`config.mk`:
```
export PLATFORM = ihp-sg13g2
export DESIGN_NAME = fetch_pc_stage
export DESIGN_NICKNAME = d
export VERILOG_FILES = /design/src/rtl/fetch_pc_stage.sv
export SDC_FILE = /design/constraint.sdc
export NUM_CORES = 1
export LEC_CHECK = 0
export BUFFER_PORTS_ARGS = -buffer_cell sg13g2_buf_2
export CORE_UTILIZATION = 35
export DETAILED_ROUTE_END_ITERATION = 16
export SETUP_SLACK_MARGIN = 0.3
export SLEW_MARGIN = 30
export SYNTH_ARGS = -nofsm -noshare
export SYNTH_HDL_FRONTEND = slang
export SYNTH_SLANG_ARGS = --single-unit
```
`constraint.sdc`:
```
create_clock -name clk -period 1.4 [get_ports clk]
set_input_delay 0.07 -clock clk [delete_from_list [all_inputs] [get_ports clk]]
set_output_delay 0.07 -clock clk [all_outputs]
set_load 0.1 [all_outputs]
```
`src/rtl/fetch_pc_stage.sv`:
```
// IF-stage program counter, IF/ID pipeline register and instruction-memory handshake.
// Handles branch redirect (leap), hazard stall with a one-entry skid buffer, and redirect-while-busy drain.
module fetch_pc_stage #(
    parameter logic [31:0] RESET_PC = 32'h0000_0000
) (
    input  logic        clk,
    input  logic        rst_n,
    input  logic        leap,
    input  logic [31:0] leap_target,
    input  logic        stall,
    output logic        imem_req,
    output logic [31:0] imem_addr,
    input  logic        imem_ack,
    input  logic [31:0] imem_data,
    output logic [31:0] ifid_instr,
    output logic [31:0] ifid_pc4,
    output logic        ifid_valid
);

    // state | meaning
    // FETCH | request outstanding at pc, ack advances IF/ID
    // HOLD  | stalled with a returned word parked in the skid buffer, no request
    // DRAIN | leap arrived mid-request; wait for the stale ack, then jump to redir_pc
    typedef enum logic [1:0] {
        S_FETCH = 2'd0,
        S_HOLD  = 2'd1,
        S_DRAIN = 2'd2
    } state_t;

    state_t      r_state, w_state_nxt;
    logic [31:0] r_pc, w_pc_nxt;
    logic [31:0] r_skid, w_skid_nxt;
    logic [31:0] r_redir_pc, w_redir_nxt;
    logic [31:0] r_instr, w_instr_nxt;
    logic [31:0] r_pc4, w_pc4_nxt;
    logic        r_valid, w_valid_nxt;
    logic [31:0] w_pc_plus4;
    logic [31:0] w_target;

    // Bus bit numbering [0:31] is MSB-first, so its bits 30:31 are the two LSBs here.
    assign w_target   = leap_target & 32'hFFFF_FFFC;
    assign w_pc_plus4 = r_pc + 32'd4;

    always_ff @(posedge clk or negedge rst_n) begin
        if (!rst_n) begin
            r_state <= S_FETCH;
        end else begin
            r_state <= w_state_nxt;
        end
    end

    always_comb begin
        w_state_nxt = r_state;
        w_pc_nxt    = r_pc;
        w_skid_nxt  = r_skid;
        w_redir_nxt = r_redir_pc;
        w_instr_nxt = r_instr;
        w_pc4_nxt   = r_pc4;
        w_valid_nxt = r_valid;
        case (r_state)
            S_FETCH: begin
                if (leap) begin
                    w_valid_nxt = 1'b0;
                    if (imem_ack) begin
                        w_pc_nxt = w_target;
                    end else begin
                        w_redir_nxt = w_target;
                        w_state_nxt = S_DRAIN;
                    end
                end else if (stall) begin
                    if (imem_ack) begin
                        w_skid_nxt  = imem_data;
                        w_state_nxt = S_HOLD;
                    end
                end else if (imem_ack) begin
                    w_instr_nxt = imem_data;
                    w_pc4_nxt   = w_pc_plus4;
                    w_valid_nxt = 1'b1;
                    w_pc_nxt    = w_pc_plus4;
                end else begin
                    w_valid_nxt = 1'b0;
                end
            end
            S_HOLD: begin
                if (leap) begin
                    w_pc_nxt    = w_target;
                    w_valid_nxt = 1'b0;
                    w_state_nxt = S_FETCH;
                end else if (!stall) begin
                    w_instr_nxt = r_skid;
                    w_pc4_nxt   = w_pc_plus4;
                    w_valid_nxt = 1'b1;
                    w_pc_nxt    = w_pc_plus4;
                    w_state_nxt = S_FETCH;
                end
            end
            S_DRAIN: begin
                w_valid_nxt = 1'b0;
                if (imem_ack) begin
                    // A leap coinciding with the stale ack is newer than redir_pc.
                    w_pc_nxt    = leap ? w_target : r_redir_pc;
                    w_state_nxt = S_FETCH;
                end else if (leap) begin
                    w_redir_nxt = w_target;
                end
            end
            default: begin
                w_state_nxt = S_FETCH;
            end
        endcase
    end

    always_ff @(posedge clk or negedge rst_n) begin
        if (!rst_n) begin
            r_pc       <= RESET_PC;
            r_skid     <= 32'h0;
            r_redir_pc <= 32'h0;
            r_instr    <= 32'h0;
            r_pc4      <= 32'h0;
            r_valid    <= 1'b0;
        end else begin
            r_pc       <= w_pc_nxt;
            r_skid     <= w_skid_nxt;
            r_redir_pc <= w_redir_nxt;
            r_instr    <= w_instr_nxt;
            r_pc4      <= w_pc4_nxt;
            r_valid    <= w_valid_nxt;
        end
    end

    assign imem_req   = (r_state != S_HOLD);
    assign imem_addr  = r_pc;
    assign ifid_instr = r_instr;
    assign ifid_pc4   = r_pc4;
    assign ifid_valid = r_valid;

endmodule
```
# Yosys cells after proc, flatten, opt, wreduce, memory -nomap -nowiden
# Index checks and enable logic that the tools add are counted.
totals:
  out_inout_bits: 98
  reg_bits: 163
  inputBits: 69
op_classes:
  eq_ne: 17
  reduce_logical: 10
  n_addsub: 1
  n_bitwise: 1
  n_mux: 36
op_table:
  columns: ["op", "count"]
  rows:
  - ["$mux W32", 18]
  - ["$pmux W32 S2", 3]
  - ["$pmux W32 S3", 1]
  - ["$add A32 B3 Y32 const B", 1]
  - ["$ne A2 B2 Y1 const B", 9]
  - ["$ne A3 B3 Y1 const B", 5]
  - ["$mux W2", 7]
  - ["$reduce_and A5 Y1", 2]
  - ["$reduce_and A4 Y1", 2]
  - ["$pmux W2 S3", 1]
  - ["$reduce_and A6 Y1", 1]
  - ["$mux W1", 5]
  - ["$reduce_bool A2 Y1", 2]
  - ["$pmux W1 S3", 1]
  - ["$reduce_and A3 Y1", 1]
  - ["$reduce_bool A3 Y1", 1]
  - ["$eq A2 B1 Y1 const B", 1]
  - ["$eq A2 B2 Y1 const B", 1]
  - ["$logic_not A2 Y1", 1]
  - ["$ne A2 B1 Y1 const B", 1]
  - ["$not A1 Y1", 1]

# Logic depth before layout (Yosys ltp)
# Gate-level depths: netlist of the first run.
depth:
  depth_word: 5
  depth_mapped: 10
  ltp_nobuf: 5

# Worst setup path after synthesis of the first run
# OpenSTA, ideal clock, no wires.
synth_timing:
  kind: "flip-flop to flip-flop"
  startpoint: "register r_pc[3] (netlist: imem_addr[3])"
  endpoint: "register r_pc4[25] (netlist: ifid_pc4[25])"
  n_path_buf: 3
  synth_period_minus_slack_ns: 1.612
  required_time_ns: 1.274
  stages_incl_launch_ff: 9
  arrival_time_ns: 1.486
  setup_slack_ns: -0.212
  path_cell_list: "dfrbpq_1 buf_8 nand4_1 buf_4 nor2_2 buf_8 nand4_1 xnor2_1 mux2_1"
synth_via:
  elab_chain_cells: 5
  elab_cells_between_ends: 7
  cone_classes: "1 x add/sub; 6 x mux"
synth_lines:
  columns: ["element", "line_no", "source"]
  rows:
  - ["start, declared", "31", "logic [31:0] r_pc, w_pc_nxt;"]
  - ["start signal, assigned", "122", "r_pc <= w_pc_nxt;"]
  - ["$add A32 B3 Y32 (*)", "42", "assign w_pc_plus4 = r_pc + 32'd4;"]
  - ["$mux W32", "75", "end else if (imem_ack) begin"]
  - ["$mux W32", "70", "end else if (stall) begin"]
  - ["$mux W32", "62", "if (leap) begin"]
  - ["$pmux W32 S2 (*)", "60", "case (r_state)"]
  - ["end signal, assigned", "126", "r_pc4 <= w_pc4_nxt;"]
  - ["end, declared", "35", "logic [31:0] r_pc4, w_pc4_nxt;"]
# Every way passes the cells marked *; elsewhere a longest branch is shown, timed or not. The select of a mux whose other input is x is not followed.
# A chain may end at the register's enable or synchronous reset.

# Worst setup path in the final report of the first run
layout_timing:
  startpoint: "register r_pc[2] (netlist: imem_addr[2])"
  endpoint: "register r_pc[10] (netlist: imem_addr[10])"
layout_via:
  elab_chain_cells: 5
  elab_cells_between_ends: 7
  cone_classes: "1 x add/sub; 6 x mux"
layout_lines:
  columns: ["element", "line_no"]
  rows:
  - ["$add A32 B3 Y32 (*)", "42"]
  - ["$mux W32", "75"]
  - ["$mux W32", "70"]
  - ["$mux W32", "62"]
  - ["$pmux W32 S3 (*)", "60"]
# Marked as above.

==> impl_metrics.yaml, run 1 <==
run_status:
  status: "finished, violations left"
  violations: "fanout limit"
setup_path:
  crit_path_top_delay_cell: "nand4_1"
  start_kind: "register"
  cp.depth: 7
  slowest_delay_ns: 0.23
  r2r_setup_slack_ns: 0.05
  critPathLaunch: "imem_addr[2]"
  crit_buf_inv: 2
  required_ns: 1.64
  path_class: "reg -> reg"
  cp-end-kind: "register"
  worstReg2RegStart: "imem_addr[2]"
  critPathMaxFanout: 5
  critPathTopFamily: "simple AND/OR/NAND/NOR gates"
  path_cells: "nand4_1 -> nor2_2 -> buf_2 -> nand3_1 -> buf_1 -> a21o_1 -> a21oi_1"
  r2r_cells: 7
  arrival_ns: 1.59
run:
  drv_cap: 0
min_path:
  hold_depth: 4
  holdCritStartpoint: "imem_ack"
  hp-class: "in -> reg"
logic_synthesis:
  synth_cell_type_count: 34
  ys_ff_latch: 163
  yosys_warnings: 1
  syn_area_per_cell_sq_um: 17.4
  synth_top_cell_by_area: "dfrbpq_1"
  ys_seq_area_share_pct: 54.6
  syn_inst: 840
  syn_nets: 909
  synthesis.area_sq_um: 14600
  yosys.area.top_type_share_pct: 54.6
  synth_top_flop_cell: "dfrbpq_1"
  yosys-top-cells-area: "dfrbpq_1 55%, mux2_1 6.3%, a21oi_1 5.4%"
global_routing:
  grt_util_all_layers_pct: 8.01
  grt_max_degree: 17
  grt_overflow: 0
  grt_pass1_wl_mm: 53.2
  grt_pass1_vias: 7706
  antenna_found_initial: 0
floorplan:
  num_tap_cells: 0
  die_w_um: 239
  die-area_sq_um: 57300
  num_rows: 53
  fp.dieH_um: 239
  initial_utilization_pct: 35.8
  coreArea_sq_um: 40900
  io_pins: 167
layout:
  area_delta_synth_final_pct: 49.3
  postLayoutCellArea_sq_um: 21800
  final_net_count: 1347
  final_common_cell: "buf_2"
  layout-drive-gt1-share_pct: 33.3
  final_cell_mix: "207 x buf_2, 134 x dfrbpq_1, 120 x buf_1"
  diodes: 0
detailed_routing:
  drc: 0
  drt_iter0_markers: 351
  first_pass_iters: 4
  drtAntennaViolNets: 0
  drt-vias-per-instance: 5.92
  routed_wl_mm: 37.2
  num_vias: 7603
  avgRoutedWirePerCell_um: 29.0
pwr:
  leakage_nw: 1410
  ir_worst_vdd_v: 0.0107
  power_density_nw_per_um2: 820
cts:
  clock_sinks: 163
  cts_tree: "built"
  max-clock-path-buffers: 3
  path_clk_slew_ns: 0.03
  cts-htree-levels: 5
  clkLatencyLatePin_ns: 0.37
  root_buffer: "buf_8"
  cts-buffers-inserted: 49
place:
  portBuffers: 164
  placed_cell_area_sq_um: 16800
  dp_hpwl_mm: 26.2
  gp_congestion: 0.499
  place_ws_ns: -0.0551
timing:
  max_freq_ghz: 0.740
  finalSetupViolations: 0
  slew_viol_final: 0
  fin_ws_ns: 0.0489
  rsz0062_at_grt: "true"
  period_share_pct: 96.5
  drv_fanout: 1
  hold_viol_final: 0
  worst_slew_pin_slew_ns: 0.243
  maxSlewHeadroom_pct: 90.3
  fin_crit_ns: 1.35
  skew_ns: 0.00760
==> cell usage after synthesis, types with 15 or more instances <==
| library cell | n |
|---|---|
| dfrbpq_1 | 163 |
| a21oi_1 | 87 |
| o21ai_1 | 76 |
| nor2_1 | 74 |
| nand2_1 | 67 |
| mux2_1 | 51 |
| inv_1 | 45 |
| and2_1 | 41 |
| buf_1 | 41 |
| a22oi_1 | 39 |
| buf_2 | 27 |
| xnor2_1 | 26 |
| nand4_1 | 15 |
==> metrics by stage <==
step / total power [mW] / hold WS, ns / TNS [ns] / cells / util, %
2_1_floorplan: 11.2 / 0.167 / 0 / 840 / -
3_3_place_gp: 12.3 / 0.270 / 0 / 1066 / 41.0
3_5_place_dp: 12.3 / 0.267 / -0.369 / 1067 / 41.1
4_1_cts: 17.6 / 0.000554 / 0 / 1238 / 49.0
5_1_grt: 18.5 / 0.0314 / 0 / 1285 / 53.4
6_report: 17.9 / 0.0379 / 0 / 1285 / 53.4
==> metal layers <==
layer	wire length [um]	track usage, %	vias up
Metal5	0	0	-
Metal4	1330	0.312	0
Metal3	16400	13.0	175
Metal2	19600	19.3	3528
Metal1	-	-	3900
==> what timing repair did <==
| item | CTS | global route |
|---|---|---|
| setup buffers | 49 | 47 |
| pin swaps | 38 | 43 |
| hold buffers | 64 | 0 |
| endpoints found under the setup margin | 121 | 150 |
| resized for setup | 50 | 160 |
| endpoints found under the hold margin | 105 | 0 |
==> cell type report <==
type | count | area, sq um
flip-flops and latches | 163 | 8040
repair buffers | 460 | 5990
clock buffers | 55 | 1550
clock inverters | 3 | 16.3
multi-input cells | 559 | 6000
inverters | 45 | 250
fillers | 2148 | 19000
==> sequential cells by signal, summed over array words and instances, names as in the netlist <==
| name | cells |
|---|---|
| r_skid | 32 |
| r_redir_pc | 32 |
| r_state | 2 |
| ifid_instr | 32 |
| imem_addr | 32 |
| ifid_pc4 | 32 |
| ifid_valid | 1 |
==> worst min-delay path, cell delays in order <==
cell and delay, ns:
buf_2 0.06, nor2_2 0.05, buf_1 0.10, and2_1 0.09
==> cell families after synthesis <==
family,Yosys count,share of synthesized area (%)
AND/OR/NAND/NOR,257,15.3
AO/OA/AOI/OAI,222,14.8
flip-flops,163,54.6
buffers and inverters,118,6.13
multiplexers,51,6.33
XOR/XNOR,29,2.88
==> worst paths after layout <==
kind	endpoint
worst max-delay path	imem_addr[10]
worst min-delay path	r_state[1]
worst max register to register	imem_addr[10]
worst min register to register	r_redir_pc[0]
max in group asynchronous	r_redir_pc[14]
min in group asynchronous	r_skid[6]
==> report_power, final <==
part	switching, mW	internal, mW
clock network	1.61	3.44
registers	0.424	7.56
logic	3.44	1.44
Note: power is estimated with default switching activity, not from simulation.
==> run 2: changes to the inputs <==
--- a/config.mk
+++ b/config.mk
@@ -6,8 +6,11 @@
 export NUM_CORES = 1
 export LEC_CHECK = 0
 export BUFFER_PORTS_ARGS = -buffer_cell sg13g2_buf_2
-export CORE_UTILIZATION = 35
+export CORE_MARGIN = 20
+export CORE_UTILIZATION = 53
 export DETAILED_ROUTE_END_ITERATION = 16
+export HOLD_SLACK_MARGIN = 0.12
+export PLACE_DENSITY = 0.78
 export SETUP_SLACK_MARGIN = 0.3
 export SLEW_MARGIN = 30
 export SYNTH_ARGS = -nofsm -noshare
==> run 2 against run 1 <==
  * Non-clock buffer count shrank 7
  * Highest routed layer is now Metal5
  * The run still ends with fanout limit unresolved
  * Core utilization grew 24 points
  * Setup slack gained 0.049 ns
  * Clock power is essentially flat
  * Sequential cell count is the same
  * Die area shrank 26%
  * Global-route usage grew 3.3 points
==> impl_metrics.yaml, run 2 (same netlist as run 1, synthesis figures left out) <==
global_routing:
  grt_util_all_layers_pct: 11.3
  metal4_usage_pct: 0.222
  grt_pass1_vias: 7755
  grt_max_degree: 17
  busiest_layer: "Metal2"
  metal3_usage_pct: 17.3
  grt_use_metal2_pct: 28.8
  grt_pass1_wl_mm: 54.5
  grt_overflow: 0
  antenna_found_initial: 0
floorplan:
  num_rows: 43
  initial_utilization_pct: 54.4
  io_pins: 167
  num_tap_cells: 0
  coreArea_sq_um: 26900
  die-area_sq_um: 42500
  fp.dieH_um: 206
  die_w_um: 206
layout:
  area_delta_synth_final_pct: 42.0
  diodes: 0
  final_common_cell: "buf_2"
  final_net_count: 1340
  final_cell_mix: "203 x buf_2, 140 x buf_1, 134 x dfrbpq_1"
  layout-drive-gt1-share_pct: 29.2
pwr:
  p_sw_mw: 5.51
  clkPwrFrac_pct: 28.4
  power_density_nw_per_um2: 859
  intPower_mw: 12.3
  p_comb_share_pct: 27.0
  leakage_nw: 604
  swShare_pct: 30.8
  pwr-share-seq_pct: 44.6
  total_power_mw: 17.8
  ir_worst_vdd_v: 0.0239
detailed_routing:
  drt_iter0_markers: 464
  routed_wl_mm: 38.2
  num_vias: 7958
  avgRoutedWirePerCell_um: 29.9
  first_pass_iters: 5
  drc: 0
  drt-vias-per-instance: 6.22
  drtAntennaViolNets: 0
place:
  portBuffers: 164
  gp_congestion: 0.517
  place_ws_ns: 0.00190
  dp_hpwl_mm: 25.1
timing:
  finalSetupViolations: 0
  max_freq_ghz: 0.768
  worst_slew_pin_slew_ns: 0.300
  hold_slack_ns: 0.202
  period_share_pct: 93.0
  fin_crit_ns: 1.30
  fin_ws_ns: 0.0981
  slew_viol_final: 0
  skew_ns: 0.00788
  setup_tns_ns: 0
  rsz0062_at_grt: "true"
  drv_fanout: 1
  hold_viol_final: 0
  maxSlewHeadroom_pct: 88.0
cts:
  clkLatencyLatePin_ns: 0.37
  root_buffer: "buf_8"
  max-clock-path-buffers: 3
  cts_tree: "built"
  cts-buffers-inserted: 49
  cts-htree-levels: 5
  path_clk_slew_ns: 0.03
  clock_sinks: 163
min_path:
  hp-class: "in -> reg"
  holdCritStartpoint: "leap"
run:
  drv_cap: 0
setup_path:
  cp-end-kind: "register"
  critPathMaxFanout: 6
  start_kind: "register"
  path_class: "reg -> reg"
  worstReg2RegStart: "imem_addr[4]"
  critPathLaunch: "imem_addr[4]"
  required_ns: 1.64
  arrival_ns: 1.55
run_status:
  status: "finished, violations left"
  violations: "fanout limit"
run 2: timing repair:
| item | 4_1_cts | 5_1_grt |
|---|---|---|
| setup buffers | 61 | 31 |
| resized for setup | 64 | 73 |
| endpoints found under the hold margin | 142 | 0 |
| hold buffers | 66 | 0 |
| pin swaps | 58 | 54 |
| endpoints found under the setup margin | 134 | 123 |
run 2: worst max-delay path, cell delays in order, from the launching register on:
cell and delay [ns]:
dfrbpq_2 0.19, nand4_1 0.19, nor2_2 0.11, buf_8 0.10
buf_1 0.09, buf_8 0.08, nand3_1 0.12, buf_2 0.12
o21ai_1 0.09, a21oi_1 0.09
run 2: path summary, 6_finish.rpt:
check	slack [ns]	end	depth (start not counted)
min in group asynchronous	0.41	ifid_pc4[24]	3
max in group asynchronous	0.51	ifid_instr[14]	5
max reg2reg	0.1	imem_addr[9]	9
min	0.20	imem_addr[0]	5
min reg2reg	0.28	ifid_pc4[20]	2
max	0.1	imem_addr[9]	9
run 2: final cells by class:
cell class | count | area (sq um)
multi-input cells | 559 | 5900
repair buffers | 453 | 5010
fillers | 968 | 6140
clock buffers | 57 | 1560
clock inverters | 3 | 16.3
flip-flops and latches | 163 | 8040
inverters | 45 | 250
run 2: per-layer routing:
metal,vias to the layer above,wire length (um)
Metal1,3901,-
Metal2,3708,19800
Metal3,343,16100
Metal4,6,2310
Metal5,-,52
run 2: through the flow:
step / instances / util (%) / cell area (sq um)
after floorplan: 840 / - / 14700
after global placement: 1062 / 62.0 / 16700
after detailed placement: 1062 / 62.0 / 16700
after CTS: 1249 / 74.7 / 20100
after global routing: 1280 / 77.2 / 20800
final: 1280 / 77.2 / 20800
run 2: power by group through the flow:
stage,clock [mW],combinational (mW),sequential (mW)
2_1_floorplan,0,1.05,10.2
3_3_place_gp,0,4.22,8.00
3_5_place_dp,0,4.26,8.04
4_1_cts,5.04,4.62,7.94
5_1_grt,5.27,5.05,8.03
6_report,5.06,4.82,7.97
==> run 3: changes to the inputs <==
--- a/config.mk
+++ b/config.mk
@@ -5,12 +5,13 @@
 export SDC_FILE = /design/constraint.sdc
 export NUM_CORES = 1
 export LEC_CHECK = 0
+export ABC_AREA = 1
 export BUFFER_PORTS_ARGS = -buffer_cell sg13g2_buf_2
 export CORE_MARGIN = 20
 export CORE_UTILIZATION = 53
 export DETAILED_ROUTE_END_ITERATION = 16
 export HOLD_SLACK_MARGIN = 0.12
-export PLACE_DENSITY = 0.78
+export PLACE_DENSITY = 0.79
 export SETUP_SLACK_MARGIN = 0.3
 export SLEW_MARGIN = 30
 export SYNTH_ARGS = -nofsm -noshare
==> run 3 against run 2 <==
  * The flow finishes with violations (fanout limit, setup timing)
  * Fmax fell by 26%
  * Routed wire length down 8.4%
  * Core utilization grew 0.31 points
  * Largest power group unchanged
  * Setup slack worse by 0.45 ns
  * Clock-buffer cell count shrank 6
  * Design area decreased by 4.2%
  * Combinational power down 1%
  * Largest cell class unchanged
==> impl_metrics.yaml, run 3 <==
detailed_routing:
  drc: 0
  first_pass_iters: 4
  drtAntennaViolNets: 0
  num_vias: 7756
  routed_wl_mm: 35.0
  drt-vias-per-instance: 5.87
  avgRoutedWirePerCell_um: 26.5
  drt_iter0_markers: 475
layout:
  diodes: 0
  final_cell_mix: "202 x buf_2, 154 x dfrbpq_1, 140 x buf_1"
  area_delta_synth_final_pct: 42.4
  final_common_cell: "buf_2"
  postLayoutCellArea_sq_um: 19900
  final_core_util_pct: 77.5
  final_net_count: 1388
  layout-drive-gt1-share_pct: 26.6
logic_synthesis:
  syn_area_per_cell_sq_um: 15.9
  synth_cell_type_count: 27
  synth_commonest_cells: "163 x dfrbpq_1, 143 x inv_1, 126 x o21ai_1"
  ys_seq_area_share_pct: 57.2
  yosys-top-cells-area: "dfrbpq_1 57%, o21ai_1 8.2%, nand2_1 6.4%"
  syn_inst: 877
  synthMostInstantiatedCell: "dfrbpq_1"
  synthesis.area_sq_um: 14000
  syn_nets: 946
  yosys_warnings: 1
  synth_top_cell_by_area: "dfrbpq_1"
  yosys.area.top_type_share_pct: 57.2
  ys_ff_latch: 163
  synth_top_flop_cell: "dfrbpq_1"
place:
  dp_hpwl_mm: 23.3
  placed_cell_area_sq_um: 16400
  portBuffers: 164
  place_ws_ns: -0.374
  gp_congestion: 0.551
global_routing:
  grt_pass1_wl_mm: 51.5
  antenna_found_initial: 0
  grt_max_degree: 17
  grt_util_all_layers_pct: 10.8
  grt_overflow: 0
  grt_pass1_vias: 7524
setup_path:
  cp-end-kind: "register"
  required_ns: 1.66
  path_class: "reg -> reg"
  critPathMaxFanout: 4
  arrival_ns: 2.01
  start_kind: "register"
floorplan:
  initial_utilization_pct: 54.4
  die_w_um: 202
  num_rows: 42
  coreArea_sq_um: 25700
  num_tap_cells: 0
  fp.dieH_um: 202
  die-area_sq_um: 40900
  io_pins: 167
pwr:
  power_density_nw_per_um2: 892
  leakage_nw: 553
  ir_worst_vdd_v: 0.0214
timing:
  drv_fanout: 1
  maxSlewHeadroom_pct: 88.2
  fin_ws_ns: -0.353
  finalSetupViolations: 35
  skew_ns: 0.00701
  rsz0062_at_grt: "true"
  worst_slew_pin_slew_ns: 0.297
  max_freq_ghz: 0.570
  period_share_pct: 125
  fin_crit_ns: 1.75
  slew_viol_final: 0
  hold_viol_final: 0
cts:
  path_clk_slew_ns: 0.03
  cts_tree: "built"
  root_buffer: "buf_8"
  cts-buffers-inserted: 49
  clkLatencyLatePin_ns: 0.37
  max-clock-path-buffers: 3
  cts-htree-levels: 5
  clock_sinks: 163
run_status:
  status: "finished, violations left"
  violations: "fanout limit, setup timing"
run:
  drv_cap: 0
min_path:
  hp-class: "in -> reg"
==> run 3: cell count changes after synthesis, sizes merged, moves of 18 or more <==
cell	delta
and2	-39
nand2	+63
a22oi	-29
a21oi	-21
mux2	-36
o21ai	+50
buf	-18
inv	+98
==> run 3: through the flow <==
stage                     setup TNS [ns]  power [mW]  std cells  hold WS (ns)
after global placement             -4.16        12.4       1149         0.255
after CTS                          -6.25        17.7       1294         0.230
after floorplan                   -10.62        11.3        877         0.167
final                              -7.15        17.8       1322         0.262
after detailed placement           -6.86        12.5       1149         0.262
after global routing              -11.56        18.3       1322         0.257
==> run 3: critical path, cell delays in order, from the launching register on <==
cell and delay, ns:
dfrbpq_2 0.19, nand2_2 0.06, nor3_2 0.14, nand4_1 0.18, nor3_2 0.11, nand3_1 0.13, nor3_2 0.14, nand3_1 0.14
nor3_2 0.15, buf_2 0.13, nand2_2 0.07, nand2_2 0.04, nand3_1 0.07, nand2_1 0.04, nand2_1 0.04
==> run 3: cells by family (layout without fill, tap and decap cells) <==
logic type,Yosys count,count (layout),share of synthesized area [%]
buf+inv,198,643,8.68
xor+xnor,18,18,1.87
mux,15,15,1.95
simple gates,261,261,15.0
compound gates,222,222,15.3
flops,163,163,57.2
==> run 3: layout make-up <==
class / instances / area, sq um
clock inverter: 3 / 16.3
sequential: 163 / 8000
multi-input combinational: 516 / 4910
inverter: 143 / 791
fill: 974 / 5780
timing repair buffer: 446 / 4660
clock buffer: 51 / 1520
==> run 3: path summary, 6_finish.rpt <==
path	endpoint	depth (start not counted)	start	slack (ns)
max	imem_addr[31]	14	imem_addr[2]	-0.35
min	r_skid[31]	4	imem_data[31]	0.26
max reg2reg	imem_addr[31]	14	imem_addr[2]	-0.35
min reg2reg	r_redir_pc[0]	1	r_redir_pc[0]	0.28
max in group asynchronous	imem_addr[22]	5	rst_n	0.52
min in group asynchronous	r_skid[16]	3	rst_n	0.41
==> run 3: per-layer routing <==
| metal | vias to the layer above | track usage (%) | routed length, um |
|---|---|---|---|
| Metal1 | 3863 | - | - |
| Metal2 | 3610 | 28.3 | 19000 |
| Metal3 | 283 | 16.1 | 14500 |
| Metal4 | 0 | 0.225 | 1510 |
| Metal5 | - | 0 | 0 |
==> run 3: what timing repair did <==
item | 4_1_cts | 5_1_grt
endpoints found under the setup margin | 147 | 129
hold buffers | 67 | 0
setup buffers | 24 | 28
pin swaps | 23 | 29
resized for setup | 59 | 44
endpoints found under the hold margin | 147 | 0
==> run 3: where the power goes <==
group	total, mW	internal, mW	switching [mW]
sequential	8.00	7.58	0.424
combinational	4.77	1.18	3.59
clock	4.98	3.41	1.57
